==> src/rtl/axi_lite_intr_ctrl_slave.sv <==
// AXI4-Lite interrupt controller: GIE/IER/ISR/IAR/IPR register file, sticky source capture, one irq line.
// Latency: ISR->irq 1 cycle, source edge->irq 2 cycles; AXI write/read response one cycle after handshake.
// Backpressure: one outstanding write and one outstanding read; no new AW/W or AR accepted until B/R completes.
// Optional feature macro: INTR_SOFT_SET_EN (0x14 ISS write-1-to-set; unmapped when undefined).
module axi_lite_intr_ctrl_slave #(
  parameter int                       C_S_AXI_DATA_WIDTH  = 32,
  parameter int                       C_S_AXI_ADDR_WIDTH  = 5,
  parameter int                       C_NUM_OF_INTR       = 1,
  parameter logic [C_NUM_OF_INTR-1:0] C_INTR_SENSITIVITY  = '1,
  parameter logic [C_NUM_OF_INTR-1:0] C_INTR_ACTIVE_STATE = '1,
  parameter bit                       C_IRQ_ACTIVE_STATE  = 1'b1
) (
  input  logic                            S_AXI_INTR_ACLK,
  input  logic                            S_AXI_INTR_ARESET,
  input  logic [C_S_AXI_ADDR_WIDTH-1:0]   S_AXI_INTR_AWADDR,
  input  logic [2:0]                      S_AXI_INTR_AWPROT,
  input  logic                            S_AXI_INTR_AWVALID,
  output logic                            S_AXI_INTR_AWREADY,
  input  logic [C_S_AXI_DATA_WIDTH-1:0]   S_AXI_INTR_WDATA,
  input  logic [C_S_AXI_DATA_WIDTH/8-1:0] S_AXI_INTR_WSTRB,
  input  logic                            S_AXI_INTR_WVALID,
  output logic                            S_AXI_INTR_WREADY,
  output logic [1:0]                      S_AXI_INTR_BRESP,
  output logic                            S_AXI_INTR_BVALID,
  input  logic                            S_AXI_INTR_BREADY,
  input  logic [C_S_AXI_ADDR_WIDTH-1:0]   S_AXI_INTR_ARADDR,
  input  logic [2:0]                      S_AXI_INTR_ARPROT,
  input  logic                            S_AXI_INTR_ARVALID,
  output logic                            S_AXI_INTR_ARREADY,
  output logic [C_S_AXI_DATA_WIDTH-1:0]   S_AXI_INTR_RDATA,
  output logic [1:0]                      S_AXI_INTR_RRESP,
  output logic                            S_AXI_INTR_RVALID,
  input  logic                            S_AXI_INTR_RREADY,
  input  logic [C_NUM_OF_INTR-1:0]        intr_src,
  output logic                            irq
);

  localparam int N  = C_NUM_OF_INTR;
  localparam int DW = C_S_AXI_DATA_WIDTH;

  localparam logic [2:0] ADDR_GIE = 3'd0;
  localparam logic [2:0] ADDR_IER = 3'd1;
  localparam logic [2:0] ADDR_ISR = 3'd2;
  localparam logic [2:0] ADDR_IAR = 3'd3;
  localparam logic [2:0] ADDR_IPR = 3'd4;
  localparam logic [2:0] ADDR_ISS = 3'd5;

  typedef enum logic {W_IDLE, W_RESP} w_state_e;
  typedef enum logic {R_IDLE, R_DATA} r_state_e;

  w_state_e        w_state_q, w_state_d;
  r_state_e        r_state_q, r_state_d;
  logic            awready_q, awready_d;
  logic            arready_q, arready_d;
  logic [DW-1:0]   rdata_q, rdata_d;
  logic            gie_q, gie_d;
  logic [N-1:0]    ier_q, ier_d;
  logic [N-1:0]    isr_q, isr_d;
  logic [N-1:0]    prev_src_q, prev_src_d;
  logic            irq_q, irq_d;

  logic            wr_fire, rd_fire;
  logic [2:0]      wr_sel, rd_sel;
  logic [DW-1:0]   wr_bits, strb_mask;
  logic [N-1:0]    ack_mask, soft_mask, hw_set;
  logic [N-1:0]    src_act, prev_act;
  logic [DW-1:0]   ier_w, isr_w, ipr_w, rd_word;

  assign wr_fire = awready_q && S_AXI_INTR_AWVALID && S_AXI_INTR_WVALID && (w_state_q == W_IDLE);
  assign rd_fire = arready_q && S_AXI_INTR_ARVALID && (r_state_q == R_IDLE);
  assign wr_sel  = S_AXI_INTR_AWADDR[4:2];
  assign rd_sel  = S_AXI_INTR_ARADDR[4:2];

  // Byte-strobe masking of write data; only enabled bytes can set, clear or ack bits
  always_comb begin
    wr_bits   = '0;
    strb_mask = '0;
    for (int b = 0; b < DW/8; b++) begin
      strb_mask[8*b +: 8] = {8{S_AXI_INTR_WSTRB[b]}};
      wr_bits[8*b +: 8]   = S_AXI_INTR_WDATA[8*b +: 8] & {8{S_AXI_INTR_WSTRB[b]}};
    end
  end

  // Register write decode: GIE/IER updates plus ack and software-set masks for this cycle
  always_comb begin
    gie_d     = gie_q;
    ier_d     = ier_q;
    ack_mask  = '0;
    soft_mask = '0;
    if (wr_fire) begin
      case (wr_sel)
        ADDR_GIE: if (S_AXI_INTR_WSTRB[0]) gie_d = S_AXI_INTR_WDATA[0];
        ADDR_IER: ier_d = (ier_q & ~strb_mask[N-1:0]) | wr_bits[N-1:0];
        ADDR_IAR: ack_mask = wr_bits[N-1:0];
`ifdef INTR_SOFT_SET_EN
        ADDR_ISS: soft_mask = wr_bits[N-1:0];
`endif
        default: ;
      endcase
    end
  end

  // Source capture in normalised (1 = active) form; set always beats ack in the same cycle
  always_comb begin
    src_act    = ~(intr_src ^ C_INTR_ACTIVE_STATE);
    prev_act   = ~(prev_src_q ^ C_INTR_ACTIVE_STATE);
    hw_set     = (C_INTR_SENSITIVITY & src_act & ~prev_act) | (~C_INTR_SENSITIVITY & src_act);
    prev_src_d = intr_src;
    isr_d      = (isr_q & ~ack_mask) | hw_set | soft_mask;
    irq_d      = (gie_q && (|(isr_q & ier_q))) ? C_IRQ_ACTIVE_STATE : ~C_IRQ_ACTIVE_STATE;
  end

  // Read mux; bits above the source count read as zero
  always_comb begin
    ier_w          = '0;
    isr_w          = '0;
    ipr_w          = '0;
    ier_w[N-1:0]   = ier_q;
    isr_w[N-1:0]   = isr_q;
    ipr_w[N-1:0]   = isr_q & ier_q;
    rd_word        = '0;
    case (rd_sel)
      ADDR_GIE: rd_word[0] = gie_q;
      ADDR_IER: rd_word = ier_w;
      ADDR_ISR: rd_word = isr_w;
      ADDR_IPR: rd_word = ipr_w;
      default:  rd_word = '0;
    endcase
  end

  // Write channel FSM: registered AW/W ready pulse, then hold B until accepted
  always_comb begin
    w_state_d = w_state_q;
    awready_d = 1'b0;
    case (w_state_q)
      W_IDLE: begin
        if (wr_fire) begin
          w_state_d = W_RESP;
        end else if (S_AXI_INTR_AWVALID && S_AXI_INTR_WVALID && !awready_q) begin
          awready_d = 1'b1;
        end
      end
      W_RESP: if (S_AXI_INTR_BREADY) w_state_d = W_IDLE;
      default: w_state_d = W_IDLE;
    endcase
  end

  // Read channel FSM: registered AR ready pulse, data captured at handshake and held until accepted
  always_comb begin
    r_state_d = r_state_q;
    arready_d = 1'b0;
    rdata_d   = rdata_q;
    case (r_state_q)
      R_IDLE: begin
        if (rd_fire) begin
          r_state_d = R_DATA;
          rdata_d   = rd_word;
        end else if (S_AXI_INTR_ARVALID && !arready_q) begin
          arready_d = 1'b1;
        end
      end
      R_DATA: if (S_AXI_INTR_RREADY) r_state_d = R_IDLE;
      default: r_state_d = R_IDLE;
    endcase
  end

  // Register file, capture and irq state
  always_ff @(posedge S_AXI_INTR_ACLK) begin
    if (S_AXI_INTR_ARESET) begin
      gie_q      <= 1'b0;
      ier_q      <= '0;
      isr_q      <= '0;
      prev_src_q <= ~C_INTR_ACTIVE_STATE;
      irq_q      <= ~C_IRQ_ACTIVE_STATE;
    end else begin
      gie_q      <= gie_d;
      ier_q      <= ier_d;
      isr_q      <= isr_d;
      prev_src_q <= prev_src_d;
      irq_q      <= irq_d;
    end
  end

  // AXI channel state; reset drops any pending B/R beat
  always_ff @(posedge S_AXI_INTR_ACLK) begin
    if (S_AXI_INTR_ARESET) begin
      w_state_q <= W_IDLE;
      r_state_q <= R_IDLE;
      awready_q <= 1'b0;
      arready_q <= 1'b0;
      rdata_q   <= '0;
    end else begin
      w_state_q <= w_state_d;
      r_state_q <= r_state_d;
      awready_q <= awready_d;
      arready_q <= arready_d;
      rdata_q   <= rdata_d;
    end
  end

  assign S_AXI_INTR_AWREADY = awready_q;
  assign S_AXI_INTR_WREADY  = awready_q;
  assign S_AXI_INTR_BVALID  = (w_state_q == W_RESP);
  assign S_AXI_INTR_BRESP   = 2'b00;
  assign S_AXI_INTR_ARREADY = arready_q;
  assign S_AXI_INTR_RVALID  = (r_state_q == R_DATA);
  assign S_AXI_INTR_RDATA   = rdata_q;
  assign S_AXI_INTR_RRESP   = 2'b00;
  assign irq                = irq_q;

  // Protection bits, byte-offset address bits and data bits above the source count carry no meaning here
  logic unused_ok;
  assign unused_ok = ^{S_AXI_INTR_AWPROT, S_AXI_INTR_ARPROT, S_AXI_INTR_AWADDR,
                       S_AXI_INTR_ARADDR, wr_bits, strb_mask};

endmodule

==> config.mk <==
export PLATFORM = asap7
export DESIGN_NAME = axi_lite_intr_ctrl_slave
export DESIGN_NICKNAME = d
export VERILOG_FILES = /design/src/rtl/axi_lite_intr_ctrl_slave.sv
export SDC_FILE = /design/constraint.sdc
export NUM_CORES = 1
export LEC_CHECK = 0
export ABC_AREA = 1
export ABC_CLOCK_PERIOD_IN_PS = 150
export BUFFER_PORTS_ARGS = -buffer_cell BUFx2_ASAP7_75t_R
export CORE_MARGIN = 1
export CORE_UTILIZATION = 34
export CORNER = BC
export DETAILED_ROUTE_END_ITERATION = 16
export HOLD_SLACK_MARGIN = 12.0
export PLACE_DENSITY = 0.88
export SYNTH_ARGS = -nofsm -noshare
export SYNTH_HDL_FRONTEND = slang
export SYNTH_SLANG_ARGS = --single-unit
export TNS_END_PERCENT = 20
==> constraint.sdc <==
# times in ps, capacitances in fF
create_clock -name S_AXI_INTR_ACLK -period 150 [get_ports S_AXI_INTR_ACLK]
set_input_delay 30 -clock S_AXI_INTR_ACLK [delete_from_list [all_inputs] [get_ports S_AXI_INTR_ACLK]]
set_output_delay 30 -clock S_AXI_INTR_ACLK [all_outputs]
set_load 5 [all_outputs]
==> asap7_excerpts/config.mk <==
# Some lines of asap7/config.mk
# A value set with ?= is a default, which the design's own settings replace.
export DONT_USE_CELLS          = *x1p*_ASAP7* *xp*_ASAP7*
export DONT_USE_CELLS          += SDF* ICG*
export PLACE_DENSITY ?= 0.60
export MIN_ROUTING_LAYER       ?= M2
export MIN_CLK_ROUTING_LAYER   ?= M4
export MAX_ROUTING_LAYER       ?= M7
==> asap7_excerpts/tech.lef <==
# Some lines of asap7/lef/asap7_tech_1x_201209.lef
LAYER M1
  TYPE ROUTING ;
  DIRECTION VERTICAL ;
  PITCH 0.036 ;
  WIDTH 0.018 ;
END M1
LAYER M2
  TYPE ROUTING ;
  DIRECTION HORIZONTAL ;
  WIDTH 0.018 ;
  PITCH 0.045 0.036 ;
END M2
LAYER M3
  TYPE ROUTING ;
  DIRECTION VERTICAL ;
  PITCH 0.036 ;
  WIDTH 0.018 ;
END M3
LAYER M4
  TYPE ROUTING ;
  DIRECTION HORIZONTAL ;
  PITCH 0.048 ;
  WIDTH 0.024 ;
END M4
LAYER M5
  TYPE ROUTING ;
  DIRECTION VERTICAL ;
  PITCH 0.048 ;
  WIDTH 0.024 ;
END M5
LAYER M6
  TYPE ROUTING ;
  DIRECTION HORIZONTAL ;
  PITCH 0.064 ;
  WIDTH 0.032 ;
END M6
LAYER M7
  TYPE ROUTING ;
  DIRECTION VERTICAL ;
  PITCH 0.064 ;
  WIDTH 0.032 ;
  TYPE ROUTING ;
  DIRECTION VERTICAL ;
END M7
# Some lines of asap7/lef/asap7sc7p5t_28_R_1x_220121a.lef
SITE asap7sc7p5t
  CLASS CORE ;
  SIZE 0.054 BY 0.270 ;
END asap7sc7p5t
==> asap7_excerpts/setRC.tcl <==
# Some lines of asap7/setRC.tcl
# Resistance in kohm and capacitance in fF, per um of wire. Final timing uses extracted values instead.
set_layer_rc -layer M2 -resistance 4.62311E-02 -capacitance 1.84542E-01
set_layer_rc -layer M3 -resistance 3.63251E-02 -capacitance 1.53955E-01
set_layer_rc -layer M4 -resistance 2.03083E-02 -capacitance 1.89434E-01
set_layer_rc -layer M5 -resistance 1.93005E-02 -capacitance 1.71593E-01
set_layer_rc -layer M6 -resistance 1.18619E-02 -capacitance 1.76146E-01
set_layer_rc -layer M7 -resistance 1.25311E-02 -capacitance 1.47030E-01
set_wire_rc -signal -resistance 3.23151E-02 -capacitance 1.73323E-01
set_wire_rc -clock -resistance 5.13971E-02 -capacitance 1.44549E-01
==> asap7_excerpts/cells.lib <==
/* Excerpt of the cell library that the flow read, with its values unchanged. Cells: for some kinds
   of gate, the type with the most total area after synthesis (run 1). Some cells of the worst setup
   path after synthesis (run 1) are included. Some of that path's arcs have their delay table, with
   only the index points near the path's slews and loads. All files have the units and conditions of
   the first. Other cells, attributes and tables are omitted. */
/* asap7/lib/NLDM/asap7sc7p5t_INVBUF_RVT_FF_nldm_220122.lib.gz */
library (asap7sc7p5t_INVBUF_RVT_FF_nldm_211120) {
  delay_model : table_lookup;
  capacitive_load_unit (1,ff);
  leakage_power_unit : "1pW";
  time_unit : "1ps";
  voltage_unit : "1V";
  nom_temperature : 0;
  nom_voltage : 0.77;
  operating_conditions (PVT_0P77V_0C) {
    process : 1;
    temperature : 0;
    voltage : 0.77;
  }
  lu_table_template (delay_template_7x7_x1) {
    variable_1 : input_net_transition;
    variable_2 : total_output_net_capacitance;
  }
  cell (BUFx2_ASAP7_75t_R) {
    area : 0.0729;
    leakage_power () {
      value : 86.9786;
    }
    pin (Y) {
      direction : output;
      function : "A";
      timing () {
        related_pin : "A";
        timing_sense : positive_unate;
        timing_type : combinational;
        cell_rise (delay_template_7x7_x1) {
          index_1 ("20, 40");
          index_2 ("1.44, 2.88, 5.76");
          values ( \
            "17.1077, 19.4002, 23.4934", \
            "20.8177, 23.184, 27.2907" \
          );
        }
      }
    }
    pin (A) {
      direction : input;
      capacitance : 0.577042;
    }
  }
  cell (INVx1_ASAP7_75t_R) {
    area : 0.04374;
    pin (Y) {
      direction : output;
      function : "!A";
      timing () {
        related_pin : "A";
        timing_sense : negative_unate;
        timing_type : combinational;
        cell_rise (delay_template_7x7_x1) {
          index_1 ("20, 40, 80");
          index_2 ("2.88, 5.76");
          values ( \
            "16.0743, 23.6779", \
            "21.4407, 30.6086", \
            "28.861, 41.2033" \
          );
        }
      }
    }
    pin (A) {
      direction : input;
      capacitance : 0.683716;
    }
  }
}
/* asap7/lib/NLDM/asap7sc7p5t_SIMPLE_RVT_FF_nldm_211120.lib.gz */
library (asap7sc7p5t_SIMPLE_RVT_FF_nldm_250407) {
  cell (NAND2x1_ASAP7_75t_R) {
    area : 0.08748;
    cell_leakage_power : 73.0228;
    leakage_power () {
      value : 73.0228;
    }
    pin (Y) {
      direction : output;
      function : "(!A) + (!B)";
    }
    pin (A) {
      direction : input;
      capacitance : 1.07898;
    }
    pin (B) {
      direction : input;
      capacitance : 1.08055;
    }
  }
  cell (NOR2x1_ASAP7_75t_R) {
    area : 0.08748;
    cell_leakage_power : 45.8729;
    leakage_power () {
      value : 45.8729;
    }
    pin (Y) {
      direction : output;
      function : "(!A * !B)";
    }
    pin (A) {
      direction : input;
      capacitance : 1.08944;
    }
    pin (B) {
      direction : input;
      capacitance : 1.10419;
    }
  }
}
/* asap7/lib/NLDM/asap7sc7p5t_SEQ_RVT_FF_nldm_220123.lib */
library (asap7sc7p5t_SEQ_RVT_FF_nldm_220123) {
  lu_table_template (delay_template_7x7) {
    variable_1 : input_net_transition;
    variable_2 : total_output_net_capacitance;
  }
  cell (DFFHQNx1_ASAP7_75t_R) {
    area : 0.2916;
    leakage_power () {
      value : 150.698;
    }
    pin (QN) {
      direction : output;
      function : "IQN";
      timing () {
        related_pin : "CLK";
        timing_sense : non_unate;
        timing_type : rising_edge;
        cell_fall (delay_template_7x7) {
          index_1 ("5, 10");
          index_2 ("2.88, 5.76, 11.52");
          values ( \
            "41.5655, 50.4255, 65.2031", \
            "43.095, 51.954, 66.7169" \
          );
        }
      }
    }
    pin (CLK) {
      direction : input;
      capacitance : 0.52201;
    }
    pin (D) {
      direction : input;
      capacitance : 0.62135;
    }
    ff (IQN,IQNN) {
      clocked_on : "CLK";
      next_state : "!D";
    }
  }
}
Yosys cells after proc, flatten, opt, wreduce, memory -nomap -nowiden
Cells that the tools add are included.

Register bits after elaboration: 10. Output and inout port bits: 42.

Eq/ne operators: 5. Multiplexer cells: 12. Bitwise operators: 12. Reductions and logical operators: 18.

Operators with widths (number): $logic_and A1 B1 Y1 (9); $mux W1 (9); $eq A3 B1 Y1 const B (2); $eq A3 B2 Y1 const B (2); $logic_not A3 Y1 (2); $reduce_or A3 Y1 (2); $and A1 B1 Y1 (5); $not A1 Y1 (5); $pmux W1 S2 (2); $pmux W1 S4 (1); $reduce_and A2 Y1 (2); $eq A3 B3 Y1 const B (1); $reduce_and A3 Y1 (1); $logic_not A1 Y1 (2); $or A1 B1 Y1 (2).

Depth between registers and ports, before layout
Gate-level depths: netlist (run 1).

Depth after elaboration: 7. Mapped depth: 5.

Worst setup path after synthesis (run 1)
OpenSTA, ideal clock, no wires.

Path kind: register to output. From: register awready_q, in the netlist S_AXI_INTR_AWREADY. To: output port S_AXI_INTR_WREADY. Arrival time: 95.5 ps. Data required time: 120.0 ps. Slack: 24.5 ps. Stages on the path, launching flop included: 3. Buffers on the path: 1. Cell sequence: DFFHQNx1 INVx1 BUFx2.

RTL lines: from (decl) (line 53) `logic awready_q, awready_d;`; from (signal assigned) (line 195) `awready_q <= awready_d;`; to (decl) (line 22) `output logic S_AXI_INTR_WREADY,`.

No word-level cell between the ends.

Worst setup path in the final report (run 1)
From: register awready_q, in the netlist S_AXI_INTR_AWREADY. To: output port S_AXI_INTR_WREADY.

No word-level cell between the ends.

The excerpt's cells in the synthesized netlist (run 1)
Cells by type: DFFHQNx1 (number 10, total area 2.916 µm²); BUFx2 (number 36, total area 2.624 µm²); NOR2x1 (number 13, total area 1.137 µm²); NAND2x1 (number 5, total area 0.437 µm²); INVx1 (number 8, total area 0.350 µm²); other types (17) (number 28, total area 3.135 µm²); total (number 100, total area 10.600 µm²).

Worst setup path after synthesis (run 1), arc by arc
OpenSTA, ideal clock, no wires.

Path kind: register to output. Clock arrival at the launching flip-flop: 0.0 ps.

Arc by arc: DFFHQNx1 (arc CLK to QN, edges rise to fall, input transition 0.0 ps, load 3.92 fF, cell delay 43.2 ps, output arrival 43.2 ps); INVx1 (arc A to Y, edges fall to rise, input transition 29.6 ps, load 5.58 fF, cell delay 26.5 ps, output arrival 69.7 ps); BUFx2 (arc A to Y, edges rise to rise, input transition 38.1 ps, load 5.00 fF, cell delay 25.8 ps, output arrival 95.5 ps).

Arrival time: 95.5 ps. Data required time: 120.0 ps. Slack: 24.5 ps.

==> results of run 1 <==
registers in the layout, summed over array words and instances (netlist names):
name / count
S_AXI_INTR_ARREADY: 1
S_AXI_INTR_AWREADY: 1
S_AXI_INTR_BVALID: 1
S_AXI_INTR_RDATA: 1
S_AXI_INTR_RVALID: 1
gie_q: 1
ier_q: 1
irq: 1
isr_q: 1
prev_act: 1
where the power goes:
| group | internal (mW) | total, mW | switching (mW) |
|---|---|---|---|
| Clock | 0.0428 | 0.0792 | 0.0364 |
| Combinational | 0.0183 | 0.0759 | 0.0576 |
| Sequential | 0.104 | 0.107 | 0.00297 |
final timing paths:
path | startpoint | to | slack, ps
worst min-delay path | S_AXI_INTR_BREADY | S_AXI_INTR_BVALID$_SDFF_PP0_ | 19
worst max-delay path | S_AXI_INTR_AWREADY$_SDFF_PP0_ | S_AXI_INTR_WREADY | 7
worst min register to register | prev_act$_SDFF_PP0_ | isr_q$_SDFF_PP0_ | 38
worst max register to register | S_AXI_INTR_BVALID$_SDFF_PP0_ | ier_q$_SDFFE_PP0P_ | 34
routing by layer:
| metal | up-vias | GRT usage (%) | share of wire, % |
|---|---|---|---|
| M1 | 286 | - | - |
| M4 | 28 | 4.63 | 20 |
| M6 | 0 | 0 | 0 |
| M2 | 293 | 6.67 | 33 |
| M3 | 66 | 5.21 | 35 |
| M7 | - | 0 | 0 |
| M5 | 0 | 2.47 | 11 |
critical path: stages (launching register included):
cell,delay (ps)
DFFHQNx1,48
INVx1,13
BUFx2,21
placed cells by master (no fill, tap or decap):
cell type and count:
AND2x2 2, NOR2x1 13, NAND2x2 2, TIELOx1 35, OAI21x1 2, NOR2x2 1, DFFHQNx1 10, INVx5 1
AND3x1 3, AOI21x1 3, INVx2 2, INVx1 8, BUFx4f 1, BUFx2 28, AND4x1 1, AO21x1 1
NOR3x2 1, NAND2x1 5, NAND3x1 2, OR3x1 1, OR2x2 2, OA21x2 2, AND2x4 1
metrics by stage:
stage / cell area (µm²) / utilization [%] / instances
detailed placement: 12.2 / 41.1 / 160
global placement: 12.2 / 41.1 / 160
global route: 12.8 / 43.0 / 167
finish: 12.8 / 43.0 / 167
floorplan: 12.1 / - / 134
CTS: 12.8 / 43.0 / 167
cell families (layout without fill, tap and decap cells):
| group | count (synthesis) | after routing | share of synthesized area [%] |
|---|---|---|---|
| buf+inv | 47 | 40 | 30.1 |
| compound gates | 8 | 8 | 8.25 |
| flops | 10 | 10 | 27.5 |
| simple gates | 34 | 34 | 33.7 |
| other cells | 1 | 35 | 0.413 |
layout make-up:
cell class / count / area share, %
Multi-Input combinational cell: 42 / 34.8
Timing Repair Buffer: 25 / 14.3
Sequential cell: 10 / 22.8
Clock buffer: 4 / 2.62
Inverter: 11 / 4.45
Tap cell: 40 / 9.12
Tie cell: 35 / 12.0
what timing repair did:
item,4_1_cts,5_1_grt
endpoints found under the hold margin,4,0
endpoints found under the setup margin,0,0
gates resized for setup,0,0
hold buffers,3,0
==> results.ini, run 1 <==
[outcome]
outcome = completed

[pwr]
leakagePower_nw = 6.49
ir_worst_vdd_v = 0.00872
power_density_nw_per_um2 = 20500
finalPower_mw = 0.262

[timing]
min_period_ps = 143
skew_ps = 1.48
tightestPinTransition_ps = 35.5
fin_crit_sh_pct = 95.2
max_freq_mhz = 7000
rsz0062_at_grt = no
finalSetupViolations = 0
setup_ws_ps = 7.19
hold_violations = 0
maxSlewHeadroom_pct = 88.9
timing.hold.ws_ps = 19.2
fin_setup_tns_ps = 0
slew_violations = 0

[synth]
netlist_area_um2 = 10.6
yosysMostFrequentCell = BUFx2
yosysUniqueCellTypes = 22
synth-seq-cells = 10
async_reset_ff_share_pct = 0
synth_top_area_share_pct = 27.5
synth.yosys.seq_area_share_pct = 27.5
ys.flop_type = DFFHQNx1
synth_warnings = 1
synth.area.top_cells = DFFHQNx1, BUFx2, NOR2x1
synth_cells = 100
syn_avg_cell_area_um2 = 0.106
synth_area_leader_cell = DFFHQNx1
ys_top_cells_by_count = BUFx2, NOR2x1, DFFHQNx1, INVx1, NAND2x1

[drt]
wl_m4_um = 34
vias = 673
drc_errors = 0
wl_m3_um = 59
routedWlPerCell_um = 1.00
antenna_left = 0
wl_um = 167
routed_via_density = 4.03
drt_iter0_drc = 4
first_pass_iters = 2
wl_m2_um = 55

[floorplanning]
die_h_um = 7.58
rows = 20
die_w_um = 7.58
dieArea_um2 = 57.5
pin_count = 102
initial_core_util_pct = 35.6
core_area_um2 = 29.7

[clock_tree]
cts_made_buffers = 3
clock_sinks = 10
insertion_delay_ps = 29
cts_tree = built
clock-root-buffer = BUFx2
cts.clk_slew.worst_paths_ps = 15
cts_buffer_depth = 2
cts-htree-levels = 1
postCtsSetupBuffers = 0

[placed_design]
place_ws_ps = 28.5
hpwlAfterDp_um = 153
gp_congestion = 0.458
portBuffers = 22

[final_layout]
diodes = 0
syn_to_final_growth_pct = 20.6
fin_nets = 188
drive_gt1_share_pct = 33.9
multiInputGateArea_um2 = 4.45
layout.area.seq_um2 = 2.92
nFillCells = 175

[critical_path]
crit_type = register to output port
required_ps = 120
crit_arrival_ps = 113
r2r_cells = 5
cp-end-kind = output port
crit_fanout = 3
setup.worst_path.start_class = register

[hold_path]
min_delay_path_depth = 3
hold_class = input port to register

[grt]
grt_usage_pct = 3.72
gr-total-overflow = 0
grt_start_max_net_pins = 7
grt_pass1_wl_um = 275
grt_pass1_vias = 715

[run]
drv_cap = 0

No activity file was read; power rests on OpenSTA's default activity.
==> inputs of run 2 (changes only) <==
PLACE_DENSITY = 0.9   (was 0.88)
SLEW_MARGIN = 40   (was not set)
==> run 2 against run 1 <==
  * Wire length rose by 4.2%
  * Critical path depth is the same
  * Worst setup slack about the same
  * Utilization unchanged
  * Sequential power about the same
==> results.ini, run 2 (same netlist as run 1, synthesis figures left out) <==
[timing]
fin_setup_tns_ps = 0  ; unchanged
finalSetupViolations = 0  ; unchanged
max_freq_mhz = 7000  ; about the same
min_period_ps = 143  ; about the same
fin_crit_sh_pct = 95.2  ; about the same
skew_ps = 1.85  ; was 1.48 ps
tightestPinTransition_ps = 35.7  ; was 35.5 ps
maxSlewHeadroom_pct = 88.8  ; was 88.9%
rsz0062_at_grt = no  ; unchanged
slew_violations = 0  ; unchanged
hold_violations = 0  ; unchanged

[grt]
grt_pass1_vias = 746  ; was 715
grt_pass1_wl_um = 282  ; was 275 µm
gr-total-overflow = 0  ; unchanged
grt_start_max_net_pins = 7  ; unchanged
grt_usage_pct = 3.88  ; was 3.72%

[clock_tree]
cts_buffer_depth = 2  ; unchanged
cts-htree-levels = 1  ; unchanged
cts_made_buffers = 3  ; unchanged
postCtsSetupBuffers = 0  ; unchanged
clock-root-buffer = BUFx2  ; unchanged
holdBufCountCts = 2  ; was 3
clock_sinks = 10  ; unchanged
cts.clk_slew.worst_paths_ps = 15  ; about the same
ctsResizeCount = 0  ; unchanged
cts_tree = built  ; unchanged
insertion_delay_ps = 30  ; was 29 ps

[drt]
antenna_left = 0  ; unchanged
drt_iter0_drc = 2  ; was 4
vias = 677  ; was 673
routedWlPerCell_um = 1.04  ; was 1.00 µm
wl_um = 174  ; was 167 µm
routed_via_density = 4.05  ; was 4.03
first_pass_iters = 2  ; unchanged
drc_errors = 0  ; unchanged

[placed_design]
portBuffers = 22  ; unchanged
gp_congestion = 0.463  ; was 0.458
hpwlAfterDp_um = 154  ; was 153 µm
post_dp_cell_area_um2 = 12.2  ; unchanged

[final_layout]
diodes = 0  ; unchanged
syn_to_final_growth_pct = 20.6  ; unchanged
fin_util_pct = 43.0  ; unchanged
final_area_um2 = 12.8  ; unchanged
nFillCells = 177  ; was 175
multiInputGateArea_um2 = 4.45  ; unchanged
final_common_cell = TIELOx1  ; unchanged
final_cell_mix = TIELOx1, BUFx2, NOR2x1  ; unchanged
fin_nets = 188  ; unchanged
layout.area.seq_um2 = 2.92  ; unchanged
drive_gt1_share_pct = 33.9  ; unchanged

[critical_path]
rrSetupSlack_ps = 31  ; was 34 ps
r2r_start = S_AXI_INTR_BVALID$_SDFF_PP0_  ; unchanged
required_ps = 120  ; about the same
r2r_cells = 5  ; unchanged
cp-end-kind = output port  ; unchanged
crit_fanout = 3  ; unchanged
endpoint = S_AXI_INTR_AWREADY  ; was S_AXI_INTR_WREADY
crit_arrival_ps = 113  ; about the same
crit_start = S_AXI_INTR_AWREADY$_SDFF_PP0_  ; unchanged
rr_endpoint = ier_q$_SDFFE_PP0P_  ; unchanged
crit_type = register to output port  ; unchanged
setup.worst_path.start_class = register  ; unchanged

[floorplanning]
die_h_um = 7.58  ; unchanged
initial_core_util_pct = 35.6  ; unchanged
rows = 20  ; unchanged
core_area_um2 = 29.7  ; unchanged
pin_count = 102  ; unchanged
dieArea_um2 = 57.5  ; unchanged
die_w_um = 7.58  ; unchanged

[hold_path]
min_delay_path_depth = 3  ; unchanged
hold_class = input port to register  ; unchanged

[pwr]
power_density_nw_per_um2 = 20500  ; about the same
ir_worst_vdd_v = 0.00817  ; was 0.00872 V
leakagePower_nw = 6.49  ; unchanged

[outcome]
outcome = completed  ; unchanged

[run]
drv_cap = 0  ; unchanged

## run 2: cell counts in the layout (fill, tap and decap cells not counted)
Identical to the previous run, type by type.
## run 2: through the flow
| step | power, mW | std cells | hold slack (ps) | setup slack (ps) |
|---|---|---|---|---|
| finish | 0.262 | 167 | 18.7 | 7.16 |
| global route | 0.271 | 167 | 17.8 | 3.95 |
| CTS | 0.263 | 166 | 12.2 | 6.44 |
| detailed placement | 0.184 | 160 | 39.5 | 27.8 |
| global placement | 0.184 | 160 | 39.1 | 28.6 |
| floorplan | 0.188 | 134 | 24.7 | 24.5 |
## run 2: worst min-delay path by stage
| stage | startpoint | to | slack, ps |
|---|---|---|---|
| final | S_AXI_INTR_BREADY | S_AXI_INTR_BVALID$_SDFF_PP0_ | 19 |
| after global routing | S_AXI_INTR_BREADY | S_AXI_INTR_BVALID$_SDFF_PP0_ | 18 |
| after CTS | intr_src | prev_act$_SDFF_PP0_ | 12 |
| after floorplan | S_AXI_INTR_ARESET | S_AXI_INTR_RDATA[0]$_SDFFE_PP0P_ | 25 |
| after global placement | prev_act$_SDFF_PP0_ | isr_q$_SDFF_PP0_ | 39 |
| after detailed placement | prev_act$_SDFF_PP0_ | isr_q$_SDFF_PP0_ | 39 |
## run 2: layout make-up
cell class | instances | area share (%)
repair buffers | 25 | 14.3
well taps | 40 | 9.12
clock buffers | 4 | 2.62
multi-input cells | 42 | 34.8
inverters | 11 | 4.45
tie cells | 35 | 12.0
flip-flops and latches | 10 | 22.8
## run 2: worst max-delay path, stage by stage (launching register included)
cell and delay [ps]:
DFFHQNx1 48, INVx1 13, BUFx2 21
## run 2: where the power goes
group / leakage (nW) / internal (mW) / switching (mW) / total (mW)
sequential: 1.63 / 0.104 / 0.00288 / 0.107
combinational: 4.65 / 0.0183 / 0.0578 / 0.0761
clock: 0.217 / 0.0428 / 0.0369 / 0.0796
total: 6.49 / 0.165 / 0.0975 / 0.262
## run 2: layer usage
| layer | GRT usage [%] | wire (µm) | up-vias |
|---|---|---|---|
| M4 | 4.42 | 36 | 30 |
| M7 | 0 | 0 | - |
| M2 | 7.12 | 58 | 294 |
| M1 | - | - | 286 |
| M3 | 5.27 | 59 | 67 |
| M6 | 0 | 0 | 0 |
| M5 | 3.06 | 20 | 0 |
